File: config.mk
export PLATFORM = asap7
export DESIGN_NAME = fifo_rr_scheduler
export DESIGN_NICKNAME = d
export VERILOG_FILES = /design/src/rtl/fifo_rr_scheduler.sv
export SDC_FILE = /design/constraint.sdc
export NUM_CORES = 1
export LEC_CHECK = 0
export BUFFER_PORTS_ARGS = -buffer_cell BUFx2_ASAP7_75t_R
export CORE_ASPECT_RATIO = 0.6
export CORE_UTILIZATION = 55
export CORNER = WC
export CTS_CLUSTER_SIZE = 24
export DETAILED_ROUTE_END_ITERATION = 10
export PLACE_DENSITY = 0.93
export REMOVE_ABC_BUFFERS = 1
export SLEW_MARGIN = 20
export SYNTH_ARGS = -nofsm -noshare
export SYNTH_HDL_FRONTEND = slang
export SYNTH_SLANG_ARGS = --single-unit
File: constraint.sdc
# times in ps, capacitances in fF
create_clock -name clk_i -period 730 [get_ports clk_i]
set_input_delay 73 -clock clk_i [delete_from_list [all_inputs] [get_ports clk_i]]
set_output_delay 73 -clock clk_i [all_outputs]
set_load 3 [all_outputs]
File: src/rtl/fifo_rr_scheduler.sv
// fifo_rr_scheduler: round-robin drain of show-ahead FIFOs onto one
// registered valid/ready stream, tagging each word with its queue index.
module fifo_rr_scheduler #(
  parameter  int NUM_QUEUES = 4,
  parameter  int WIDTH      = 8,
  parameter  int MAX_BURST  = 4,
  localparam int QW         = $clog2(NUM_QUEUES)
) (
  input  logic                        clk_i,
  input  logic                        rst_i,
  input  logic [NUM_QUEUES-1:0]       q_empty_i,
  input  logic [NUM_QUEUES*WIDTH-1:0] q_data_i,
  output logic [NUM_QUEUES-1:0]       q_rd_en_o,
  output logic                        out_valid_o,
  input  logic                        out_ready_i,
  output logic [WIDTH-1:0]            out_data_o,
  output logic [QW-1:0]               out_qid_o
);

  localparam int BW = (MAX_BURST > 1) ? $clog2(MAX_BURST) : 1;
  localparam logic [BW-1:0] LAST_CNT = BW'(MAX_BURST - 1);

  typedef enum logic {
    IDLE,
    BURST
  } state_t;

  state_t          state;
  logic [QW-1:0]   grant;
  logic [QW-1:0]   last_grant;
  logic [BW-1:0]   burst_cnt;

  logic [WIDTH-1:0] q_data_a [NUM_QUEUES];

  for (genvar i = 0; i < NUM_QUEUES; i++) begin : g_unpack
    assign q_data_a[i] = q_data_i[i*WIDTH +: WIDTH];
  end

  // Walk downwards so the nearest candidate after last_grant wins.
  logic [QW-1:0] next_q;
  logic [QW-1:0] cand;
  logic          any_ready;

  always_comb begin
    next_q    = '0;
    cand      = '0;
    any_ready = 1'b0;
    for (int k = NUM_QUEUES; k >= 1; k--) begin
      cand = QW'((int'(last_grant) + k) % NUM_QUEUES);
      if (!q_empty_i[cand]) begin
        next_q    = cand;
        any_ready = 1'b1;
      end
    end
  end

  logic slot_free;
  logic grant_empty;
  logic pop;
  logic burst_end;

  assign slot_free   = ~out_valid_o | out_ready_i;
  assign grant_empty = q_empty_i[grant];
  assign pop         = (state == BURST) & slot_free & ~grant_empty;
  assign burst_end   = (pop && burst_cnt == LAST_CNT) || grant_empty;
  assign q_rd_en_o   = pop ? (NUM_QUEUES'(1) << grant) : '0;

  always_ff @(posedge clk_i or posedge rst_i) begin
    if (rst_i) begin
      state       <= IDLE;
      grant       <= '0;
      last_grant  <= QW'(NUM_QUEUES - 1);
      burst_cnt   <= '0;
      out_valid_o <= 1'b0;
      out_data_o  <= '0;
      out_qid_o   <= '0;
    end else begin
      unique case (state)
        IDLE: begin
          if (any_ready) begin
            grant     <= next_q;
            burst_cnt <= '0;
            state     <= BURST;
          end
        end
        BURST: begin
          if (pop) burst_cnt <= burst_cnt + 1'b1;
          if (burst_end) begin
            state      <= IDLE;
            last_grant <= grant;
          end
        end
        default: state <= IDLE;
      endcase

      if (pop) begin
        out_valid_o <= 1'b1;
        out_data_o  <= q_data_a[grant];
        out_qid_o   <= grant;
      end else if (out_ready_i) begin
        out_valid_o <= 1'b0;
      end
    end
  end

endmodule
[Word-level counts from Yosys, hierarchy flattened]
Cells that the tools add are included.
Storage, ports and cells
  bits in registers: 18
  logic and storage cells: 65
  bits of input ports: 39
  output and inout bits: 15
Operators by class
  bitwise logic cells: 7
  reductions and logical operators: 6
  muxes and demuxes: 30
  order comparisons: 6
  eq/ne operators: 3
  $add $sub $neg: 5
  shift-type cells: 1
Operators by type and width (count)
  binary-select mux 8 bit (select 2 bit): 1
  2-to-1 mux 8 bit: 2
  < comparator 2 x 3 -> 1 bit (second input constant): 5
  2-to-1 mux 1 bit: 13
  2-to-1 mux 2 bit: 6
  binary-select mux 1 bit (select 2 bit): 5
  adder 2 x 1 -> 2 bit (second input constant): 3
  AND reduction 2 bit: 3
  adder 2 bit (second input constant): 2
  2-to-1 mux 4 bit: 1
  one-hot mux 2 bit (2 select lines): 1
  << shifter 1 x 2 -> 4 bit (first input constant): 1
  >= comparator 3 bit (second input constant): 1
  NOT 1 bit: 3
  NOT 2 -> 3 bit: 1
  AND 1 bit: 2
  equality test 2 bit (second input constant): 1
  inequality test 2 x 1 -> 1 bit (second input constant): 1
  inequality test 2 bit (second input constant): 1
  one-hot mux 1 bit (2 select lines): 1
  nonzero test 2 bit: 1
  logical AND 1 bit: 1
  logical OR 1 bit: 1
  OR 1 bit: 1

[Depth between registers and ports, before layout]
Gate-level depths: netlist of the first run.
  depth in word-level cells: 9
  depth in mapped cells: 6
  depth with buffers taken out: 5

[Worst setup path after synthesis of the first run]
No wires, ideal clock.
  path type: register to output
  from: reg grant[0]
  to: out q_rd_en_o[0]
  setup slack: 346.0 ps
  arrival: 311.0 ps
  path buffers: 1
  data required time: 657.0 ps
  cell stages (with the launch flop): 6
  cells stage by stage: DFFASRHQNx1 -> NAND2x1 -> OA211x2 -> OA21x2 -> BUFx12f -> AND3x1
On the way
  cells in the longest elaborated chain, start to end: 5
  elaborated cells between the ends (all ways): 6
  classes of those cells: shift: 1; mux: 3; bitwise: 2
Ends and longest elaborated chain
  from (decl): RTL line 29  | logic [QW-1:0] grant;
  from (signal assigned): RTL line 81  | grant <= next_q;
  binary-select mux 1 bit (select 2 bit): RTL line 63  | assign grant_empty = q_empty_i[grant];
  2-to-1 mux 1 bit (implied by the code): RTL line 63
  NOT 1 bit: RTL line 64  | assign pop = (state == BURST) & slot_free & ~grant_empty;
  AND 1 bit: RTL line 64
  2-to-1 mux 4 bit (*): RTL line 66  | assign q_rd_en_o = pop ? (NUM_QUEUES'(1) << grant) : '0;
  to (decl): RTL line 13  | output logic [NUM_QUEUES-1:0] q_rd_en_o,
Every way passes the cells marked *; elsewhere a longest branch is shown, timed or not. The select of a mux whose other input is x is not followed.

[Worst setup path after layout of the first run]
  from: reg grant[0]
  to: out q_rd_en_o[1]
The elaborated chain is that of the path after synthesis.

==> summary.txt, run 1 <==
Max VDD drop -> 2.00 mV
Vias per cell -> 6.38
DIE HEIGHT -> 6.65 µm
Clock transition at the registers of the reported paths -> 50 ps
Placer Congestion -> 0.522
Post-route total power -> 176 µW
GRT overflow -> 0
GR Util All Layers -> 8.41%
Clock latency on the worst-skew pair -> 69 ps
Pwr dens -> 7120 mW/mm²
Outcome -> completed
DR vias -> 1690
Area Overhead vs Synth -> 24.2%
Final setup fails -> 0
Final worst path period share -> 84.3%
Post-synthesis adder-cell area fraction -> 0%
Clock root cell -> BUFx2
Largest net degree at the start of global routing -> 24
H-tree depth -> 1
Fmax -> 1630 MHz
DIE WIDTH -> 9.76 µm
Critical Path AT -> 542 ps
Antenna-violating nets left -> 0
Synthesis-stage register bit count -> 18
Layout Nets -> 273
Final min period -> 615 ps
Critical Path RT -> 657 ps
Worst-Margin Slew -> 236 ps
Setup_tns -> 0 ps
Vias in the first global route -> 1651
CTS tree -> built
Largest family of logic cells by synthesized area -> compound AO/OA/AOI/OAI gates
CP Class -> reg -> out
Wire per inst -> 1.54 µm
Iter 0 DRT Violations -> 72
Placed Area -> 24.3 µm²
Row count -> 16
Layout cell share with drive strength beyond 1 -> 39.1%
Design area -> 24.7 µm²
Post-synthesis cell area -> 19.9 µm²
Yosys warnings -> 1
Synth top area cells -> DFFASRHQNx1 34%, OA211x2 11%, NAND2x1 10%
Top FF cell, synth -> DFFASRHQNx1
Leakage -> 0.227 µW
Placed instance count -> 261
Sequential fraction of the synthesis area -> 34.4%
Final Instance Count excl. Fillers -> 265
Detailed placer's ending HPWL -> 329 µm
RSZ-0062 raised after global routing -> no
IO Port Bufs -> 53
Fillcell total -> 188
Post-CTS Hold Buffers -> 0
Drt drc -> 0
Post-CTS setup buffer count -> 0
Compound-cell area share of the yosys netlist -> 26.9%
Dominant cell type by area after synthesis -> DFFASRHQNx1
Mapped Cells -> 165
CP bufs+invs -> 1
Slowest-stage cell, CP -> DFFASRHQNx1
HP Class -> in -> async
Synth async-reset ratio -> 100%
Synthesized area per cell -> 0.120 µm²
Crit-path max FO -> 19
Top-count cell post-synth -> INVx1
Initial Utilization -> 59.5%
Worst setup SP type -> flip-flop
Most common library cells after synthesis -> 37 x INVx1, 23 x NAND2x1, 18 x DFFASRHQNx1, 18 x OA211x2, 13 x OR3x1
CP delay by family, top -> flip-flops
Synth top area share -> 34.4%
Post-cts resize count -> 0
I/O pin count -> 54
Yosys cell types -> 26
Die area -> 64.9 µm²
Initial DRT Pass Iterations -> 3
Longest Clk Path Bufs -> 2
CORE AREA -> 33.4 µm²
Simple-gate portion of the synthesized area -> 23.3%
Cell chain of the critical path -> NAND2x1, OA211x2, OA21x2, AND3x1, BUFx2
MaxCap Viol Count -> 0
Antenna cell count -> 0
First-pass GRT wire length -> 694 µm
Clock Skews -> 6.12 ps
Final hold violation count -> 0
Critical Path Max Stage Delay -> 186 ps
Num CTS Buffers -> 3
Final setup margin -> 115 ps
Crit end category -> output pin
CTS sink count -> 18
Place WS -> 206 ps
Post-synthesis xor/xnor area fraction -> 0%
Worst rel slew slack -> 26.3%
Fin. max-slew vios -> 0
Post-Route WL -> 408 µm
## metrics by stage
stage	utilization (%)	hold slack, ps
2_1_floorplan	-	79.0
3_3_place_gp	72.7	81.7
3_5_place_dp	72.7	82.5
4_1_cts	73.9	47.2
5_1_grt	73.9	47.1
6_report	73.9	46.7
## flip-flops by register name (all words and copies together), names as in the netlist
register / cells
grant: 2
out_qid_o: 2
burst_cnt: 2
out_data_o: 8
out_valid_o: 1
last_grant: 2
state: 1
## power breakdown
part           internal, µW  switching [µW]
Clock                  6.90            7.27
Sequential             40.5            13.4
Combinational          52.0            55.1
## kinds of logic (layout without fill, tap and decap cells)
| group | after synthesis | in the layout |
|---|---|---|
| AND/OR/NAND/NOR | 52 | 52 |
| AO/OA/AOI/OAI | 47 | 47 |
| buffers and inverters | 47 | 98 |
| flip-flops | 18 | 18 |
| other | 1 | 18 |
## cell usage in the layout, fill, tap and decap left out
| master | instances |
|---|---|
| BUFx2 | 59 |
| AO22x1 | 1 |
| NAND2x1 | 23 |
| TIEHIx1 | 18 |
| AOI22x1 | 1 |
| OA211x2 | 18 |
| DFFASRHQNx1 | 18 |
| INVx2 | 1 |
| AND4x1 | 3 |
| BUFx8 | 1 |
| OAI21x1 | 11 |
| OA21x2 | 9 |
| OR3x1 | 13 |
| AND3x1 | 8 |
| NOR2x1 | 3 |
| AO22x2 | 1 |
| OR2x4 | 1 |
| AO221x1 | 1 |
| AOI21x1 | 1 |
| AO21x1 | 4 |
| AND2x2 | 1 |
| INVx1 | 37 |
## per-layer routing
layer  vias up  part of all wire, %  global-route usage, %  wire length (µm)
M1         661                    -                      -                 -
M2         864                   36                   18.4               148
M3         133                   42                   14.6               171
M4          32                   15                   4.89                62
M5           0                  6.4                   3.92                26
M6           0                    0                      0                 0
M7           -                    0                      0                 0
## cell type report
| cell class | instances | area (µm²) | share of cell area [%] |
|---|---|---|---|
| multi-input combinational | 99 | 9.96 | 40.4 |
| tie | 18 | 0.787 | 3.19 |
| tap | 32 | 0.933 | 3.78 |
| timing repair buffer | 56 | 4.08 | 16.6 |
| inverter | 38 | 1.68 | 6.80 |
| clock buffer | 4 | 0.394 | 1.60 |
| sequential | 18 | 6.82 | 27.7 |
## worst paths after layout
path,startpoint,end,slack [ps],depth (start not counted)
worst max register to register,grant[0]$_DFFE_PP0P_,out_data_o[4]$_DFFE_PP0P_,229,5
worst max-delay path,grant[0]$_DFFE_PP0P_,q_rd_en_o[1],115,5
min in group clk_i,out_ready_i,out_valid_o$_DFFE_PP0P_,63,3
worst min-delay path,rst_i,burst_cnt[1]$_DFFE_PP0P_,47,3
worst min register to register,out_data_o[0]$_DFFE_PP0P_,out_data_o[0]$_DFFE_PP0P_,81,1
max in group asynchronous,rst_i,last_grant[0]$_DFFE_PP1P_,609,3
## tightest hold or removal path, cell delays in order
cell   delay (ps)
BUFx2          23
INVx1          10
BUFx2          66
(Power assumes the default switching activity.)
==> run 2: changes to the inputs <==
--- a/config.mk
+++ b/config.mk
@@ -7,11 +7,11 @@
 export LEC_CHECK = 0
 export BUFFER_PORTS_ARGS = -buffer_cell BUFx2_ASAP7_75t_R
 export CORE_ASPECT_RATIO = 0.6
-export CORE_UTILIZATION = 55
+export CORE_UTILIZATION = 51
 export CORNER = WC
 export CTS_CLUSTER_SIZE = 24
 export DETAILED_ROUTE_END_ITERATION = 10
-export PLACE_DENSITY = 0.93
+export PLACE_DENSITY = 0.88
 export REMOVE_ABC_BUFFERS = 1
 export SLEW_MARGIN = 20
 export SYNTH_ARGS = -nofsm -noshare
==> constraint.sdc (replaced) <==
# times in ps, capacitances in fF
create_clock -name clk_i -period 610 [get_ports clk_i]
set_input_delay 61 -clock clk_i [delete_from_list [all_inputs] [get_ports clk_i]]
set_output_delay 61 -clock clk_i [all_outputs]
set_load 3 [all_outputs]
==> run 2 against run 1 <==
Critical path depth stayed put. Worst hold slack got worse by 19 ps. Register-to-register slack lost 66 ps. Global-route usage fell by 0.79 points. Utilization shrank 6.0 points. Via count is 0.24% lower. Largest power group unchanged.
==> summary.txt, run 2 (same netlist as run 1, synthesis figures left out) <==
I/O pin count -> 54
Die area -> 68.7 µm²
Placed Area -> 24.2 µm²
Int Power -> 119 µW
MaxCap Viol Count -> 0
First-pass GRT wire length -> 664 µm
Outcome -> completed
GRT overflow -> 0
DR vias -> 1686
Post-cts resize count -> 0
Worst setup SP type -> flip-flop
Clock root cell -> BUFx2
Crit-path max FO -> 19
H-tree depth -> 1
Drt drc -> 0
DIE HEIGHT -> 6.83 µm
Detailed placer's ending HPWL -> 326 µm
Final setup margin -> 79.4 ps
Critical Path AT -> 470 ps
Final worst path period share -> 87.0%
CORE AREA -> 36.7 µm²
Longest Clk Path Bufs -> 2
Clock Power Share -> 8.0%
Post-CTS Hold Buffers -> 0
Leakage -> 0.231 µW
Initial DRT Pass Iterations -> 2
Clock latency on the worst-skew pair -> 68 ps
Most frequent cells in the layout -> 59 x BUFx2, 37 x INVx1, 23 x NAND2x1
Max reg flops -> 8
CP Class -> reg -> out
HP Class -> in -> async
Detail Route M3 WL -> 179 µm
Clock Skews -> 5.88 ps
Crit end category -> output pin
Final min period -> 531 ps
Clock transition at the registers of the reported paths -> 49 ps
Post-Route WL -> 400 µm
Worst rel slew slack -> 29.1%
Pwr dens -> 8440 mW/mm²
Fin. max-slew vios -> 0
Final hold violation count -> 0
Final setup fails -> 0
Worst-Margin Slew -> 227 ps
Layout cell share with drive strength beyond 1 -> 39.6%
Top reg by flops -> out_data_o
CTS tree -> built
Gate power share -> 62.8%
Vias in the first global route -> 1586
Wl on M2 -> 139 µm
Vias per cell -> 6.27
Wire per inst -> 1.49 µm
Setup_tns -> 0 ps
Top sig layer -> M5
Num CTS Buffers -> 3
Design area -> 24.9 µm²
Antenna cell count -> 0
Flop pwr share -> 29.2%
Sw Share -> 43.2%
RSZ-0062 raised after global routing -> no
Largest net degree at the start of global routing -> 37
Critical Path RT -> 549 ps
IO Port Bufs -> 53
Antenna-violating nets left -> 0
GR Util All Layers -> 7.62%
Row count -> 17
Initial Utilization -> 54.1%
Post-CTS setup buffer count -> 0
CTS sink count -> 18
Commonest non-fill, non-tap cell in the layout -> BUFx2
Sw power -> 90.9 µW
Fmax -> 1880 MHz
Layout Nets -> 275
Max VDD drop -> 2.73 mV
Routed wl M4 -> 58 µm
Place WS -> 164 ps
DIE WIDTH -> 10.1 µm
Area Overhead vs Synth -> 25.5%
Placer Congestion -> 0.509
Iter 0 DRT Violations -> 39
-- run 2: changes by cell type in the layout (fill, tap and decap cells not counted), sizes merged --
cell / delta
BUF: +2
-- run 2: final timing paths --
| path | startpoint | endpoint | slack (ps) | depth (start not counted) |
|---|---|---|---|---|
| min in group clk_i | out_ready_i | out_valid_o$_DFFE_PP0P_ | 51 | 3 |
| hold / removal | rst_i | out_data_o[2]$_DFFE_PP0P_ | 28 | 3 |
| hold reg to reg | out_data_o[0]$_DFFE_PP0P_ | out_data_o[0]$_DFFE_PP0P_ | 81 | 1 |
| max in group asynchronous | rst_i | last_grant[1]$_DFFE_PP1P_ | 477 | 4 |
| setup reg to reg | grant[0]$_DFFE_PP0P_ | out_data_o[2]$_DFFE_PP0P_ | 163 | 5 |
| setup / recovery | grant[1]$_DFFE_PP0P_ | q_rd_en_o[2] | 79 | 5 |
-- run 2: layer usage --
metal / up-vias / track usage (%)
M1: 665 / -
M2: 851 / 16.4
M3: 139 / 14.6
M4: 31 / 3.48
M5: 0 / 2.92
M6: 0 / 0
M7: - / 0
-- run 2: metrics by stage --
step                      util (%)  total power, µW  hold slack, ps  instances
after global routing          67.9              219            25.5        269
after floorplan                  -              167            79.0        173
after detailed placement      66.1              194            82.3        262
final                         67.9              210            27.8        269
after CTS                     67.2              210            46.7        266
after global placement        66.1              192            82.0        262
-- run 2: critical path, stage by stage, from the launching register on --
cell         delay (ps)
DFFASRHQNx1         100
BUFx2                60
OA211x2              76
OA21x2               81
AND3x1               44
BUFx2                37
-- run 2: cell type report --
type | instances | area [µm²]
Fill cell | 212 | 11.8
Multi-Input combinational cell | 99 | 9.96
Sequential cell | 18 | 6.82
Timing Repair Buffer | 58 | 4.29
Inverter | 38 | 1.68
Tap cell | 34 | 0.991
Tie cell | 18 | 0.787
Clock buffer | 4 | 0.394
-- run 2: power by group through the flow --
stage	Combinational, µW	Sequential, µW	Clock [µW]
2_1_floorplan	97.5	69.9	0
3_3_place_gp	130	61.9	0
3_5_place_dp	132	62.2	0
4_1_cts	132	61.4	17.0
5_1_grt	138	62.4	18.2
6_report	132	61.5	16.8
==> run 3: changes to the inputs <==
--- a/config.mk
+++ b/config.mk
@@ -11,7 +11,7 @@
 export CORNER = WC
 export CTS_CLUSTER_SIZE = 24
 export DETAILED_ROUTE_END_ITERATION = 10
-export PLACE_DENSITY = 0.88
+export PLACE_DENSITY = 0.86
 export REMOVE_ABC_BUFFERS = 1
 export SLEW_MARGIN = 20
 export SYNTH_ARGS = -nofsm -noshare
==> run 3 against run 2 <==
Design area down 0.82%. Global-route usage up 0.40 points. Maximum frequency down 6.5%.
==> summary.txt, run 3 (same netlist as run 1, synthesis figures left out) <==
Outcome -> completed
Detail Route M3 WL -> 166 µm
CTS sink count -> 18
Sw power -> 91.1 µW
Flop pwr share -> 30.5%
Placer Congestion -> 0.510
HP Class -> in -> async
Final setup fails -> 0
DR vias -> 1669
Critical Path RT -> 549 ps
Design area -> 24.7 µm²
Fin. max-slew vios -> 0
CP bufs+invs -> 2
Antenna-violating nets left -> 0
Fmax -> 1760 MHz
Final hold violation count -> 0
Area Overhead vs Synth -> 24.4%
Worst setup SP type -> flip-flop
Clock Skews -> 6.96 ps
Antenna cell count -> 0
CTS tree -> built
Setup_tns -> 0 ps
Row count -> 17
Sw Share -> 43.3%
Post-cts resize count -> 0
Critical Path Max Stage Delay -> 161 ps
Post-CTS Hold Buffers -> 0
Post-CTS setup buffer count -> 0
Pwr dens -> 8520 mW/mm²
DIE WIDTH -> 10.1 µm
Clock root cell -> BUFx2
Post-Route WL -> 414 µm
RSZ-0062 raised after global routing -> no
IO Port Bufs -> 53
R2r endpoint -> out_data_o[3]$_DFFE_PP0P_
Drt drc -> 0
Routed wl M4 -> 69 µm
GRT overflow -> 0
First-pass GRT wire length -> 686 µm
Commonest non-fill, non-tap cell in the layout -> BUFx2
CP Class -> reg -> out
DIE HEIGHT -> 6.83 µm
CORE AREA -> 36.7 µm²
Wl on M2 -> 155 µm
Int Power -> 119 µW
H-tree depth -> 1
Initial DRT Pass Iterations -> 2
Longest Clk Path Bufs -> 2
Layout Nets -> 273
Max reg flops -> 8
Vias in the first global route -> 1634
I/O pin count -> 54
Max VDD drop -> 3.14 mV
Die area -> 68.7 µm²
Clock latency on the worst-skew pair -> 69 ps
Wire per inst -> 1.55 µm
R2R Setup Slk -> 163 ps
Clock Power Share -> 8.1%
Gate power share -> 61.4%
Slowest-stage cell, CP -> DFFASRHQNx1
Final worst path period share -> 93.0%
RR Startpoint -> grant[0]$_DFFE_PP0P_
CP delay by family, top -> flip-flops
Detailed placer's ending HPWL -> 326 µm
Top reg by flops -> out_data_o
Critical Path AT -> 506 ps
Final min period -> 567 ps
Reg2Reg Depth -> 5
Vias per cell -> 6.25
Initial Utilization -> 54.1%
Worst rel slew slack -> 30.0%
Largest net degree at the start of global routing -> 37
Most frequent cells in the layout -> 59 x BUFx2, 37 x INVx1, 23 x NAND2x1
Clock transition at the registers of the reported paths -> 52 ps
Crit end category -> output pin
GR Util All Layers -> 8.02%
Placed Area -> 24.3 µm²
MaxCap Viol Count -> 0
Iter 0 DRT Violations -> 32
Leakage -> 0.227 µW
Top sig layer -> M5
Crit-path max FO -> 19
Layout cell share with drive strength beyond 1 -> 39.1%
Num CTS Buffers -> 3
Cell chain of the critical path -> INVx1, OA211x2, OA21x2, AND3x1, BUFx2
Worst-Margin Slew -> 224 ps
==> run 3: cell types whose count changed in the layout (fill, tap and decap cells not counted) <==
cell,before,now
BUFx3,1,0
BUFx4f,1,0
==> run 3: per-stage QoR <==
stage	std cells	hold slack [ps]	total power (µW)	utilization (%)	worst slack, ps
finish	267	34.4	211	67.4	42.8
global route	267	38.1	219	67.4	26.9
CTS	267	35.5	211	67.4	44.2
detailed placement	263	82.9	194	66.3	131
global placement	263	82.2	192	66.3	135
floorplan	173	79.0	167	-	26.4
==> run 3: area by class of cell <==
type / instances / area [µm²]
Timing Repair Buffer: 56 / 4.08
Tie cell: 18 / 0.787
Inverter: 38 / 1.68
Clock buffer: 4 / 0.394
Multi-Input combinational cell: 99 / 9.96
Fill cell: 234 / 12.0
Tap cell: 34 / 0.991
Sequential cell: 18 / 6.82
==> run 3: worst max-delay path by stage <==
| stage | endpoint | cells past startpoint | startpoint |
|---|---|---|---|
| floorplan | q_rd_en_o[0] | 3 | grant[0]$_DFFE_PP0P_ |
| finish | q_rd_en_o[3] | 5 | grant[1]$_DFFE_PP0P_ |
| CTS | q_rd_en_o[3] | 5 | grant[1]$_DFFE_PP0P_ |
| detailed placement | q_rd_en_o[2] | 5 | grant[1]$_DFFE_PP0P_ |
| global route | q_rd_en_o[3] | 5 | grant[1]$_DFFE_PP0P_ |
| global placement | q_rd_en_o[1] | 5 | grant[1]$_DFFE_PP0P_ |
==> run 3: power by group through the flow <==
stage	clock [µW]	sequential [µW]	combinational [µW]
4_1_cts	16.9	64.2	130
3_5_place_dp	0	65.0	129
3_3_place_gp	0	64.7	128
5_1_grt	17.6	65.6	136
6_report	17.1	64.2	129
2_1_floorplan	0	69.9	97.5
==> run 3: worst reg2reg max path: stages, from the launching register on <==
cell,delay [ps]
DFFASRHQNx1,125
BUFx2,130
NAND2x1,41
OA211x2,59
OR3x1,51
OAI21x1,14
==> run 3: layer usage <==
metal  vias to the layer above  track usage, %
M4                          26            4.98
M5                           0            3.12
M2                         857            17.1
M1                         661               -
M3                         125            14.4
M6                           0               0
M7                           -               0
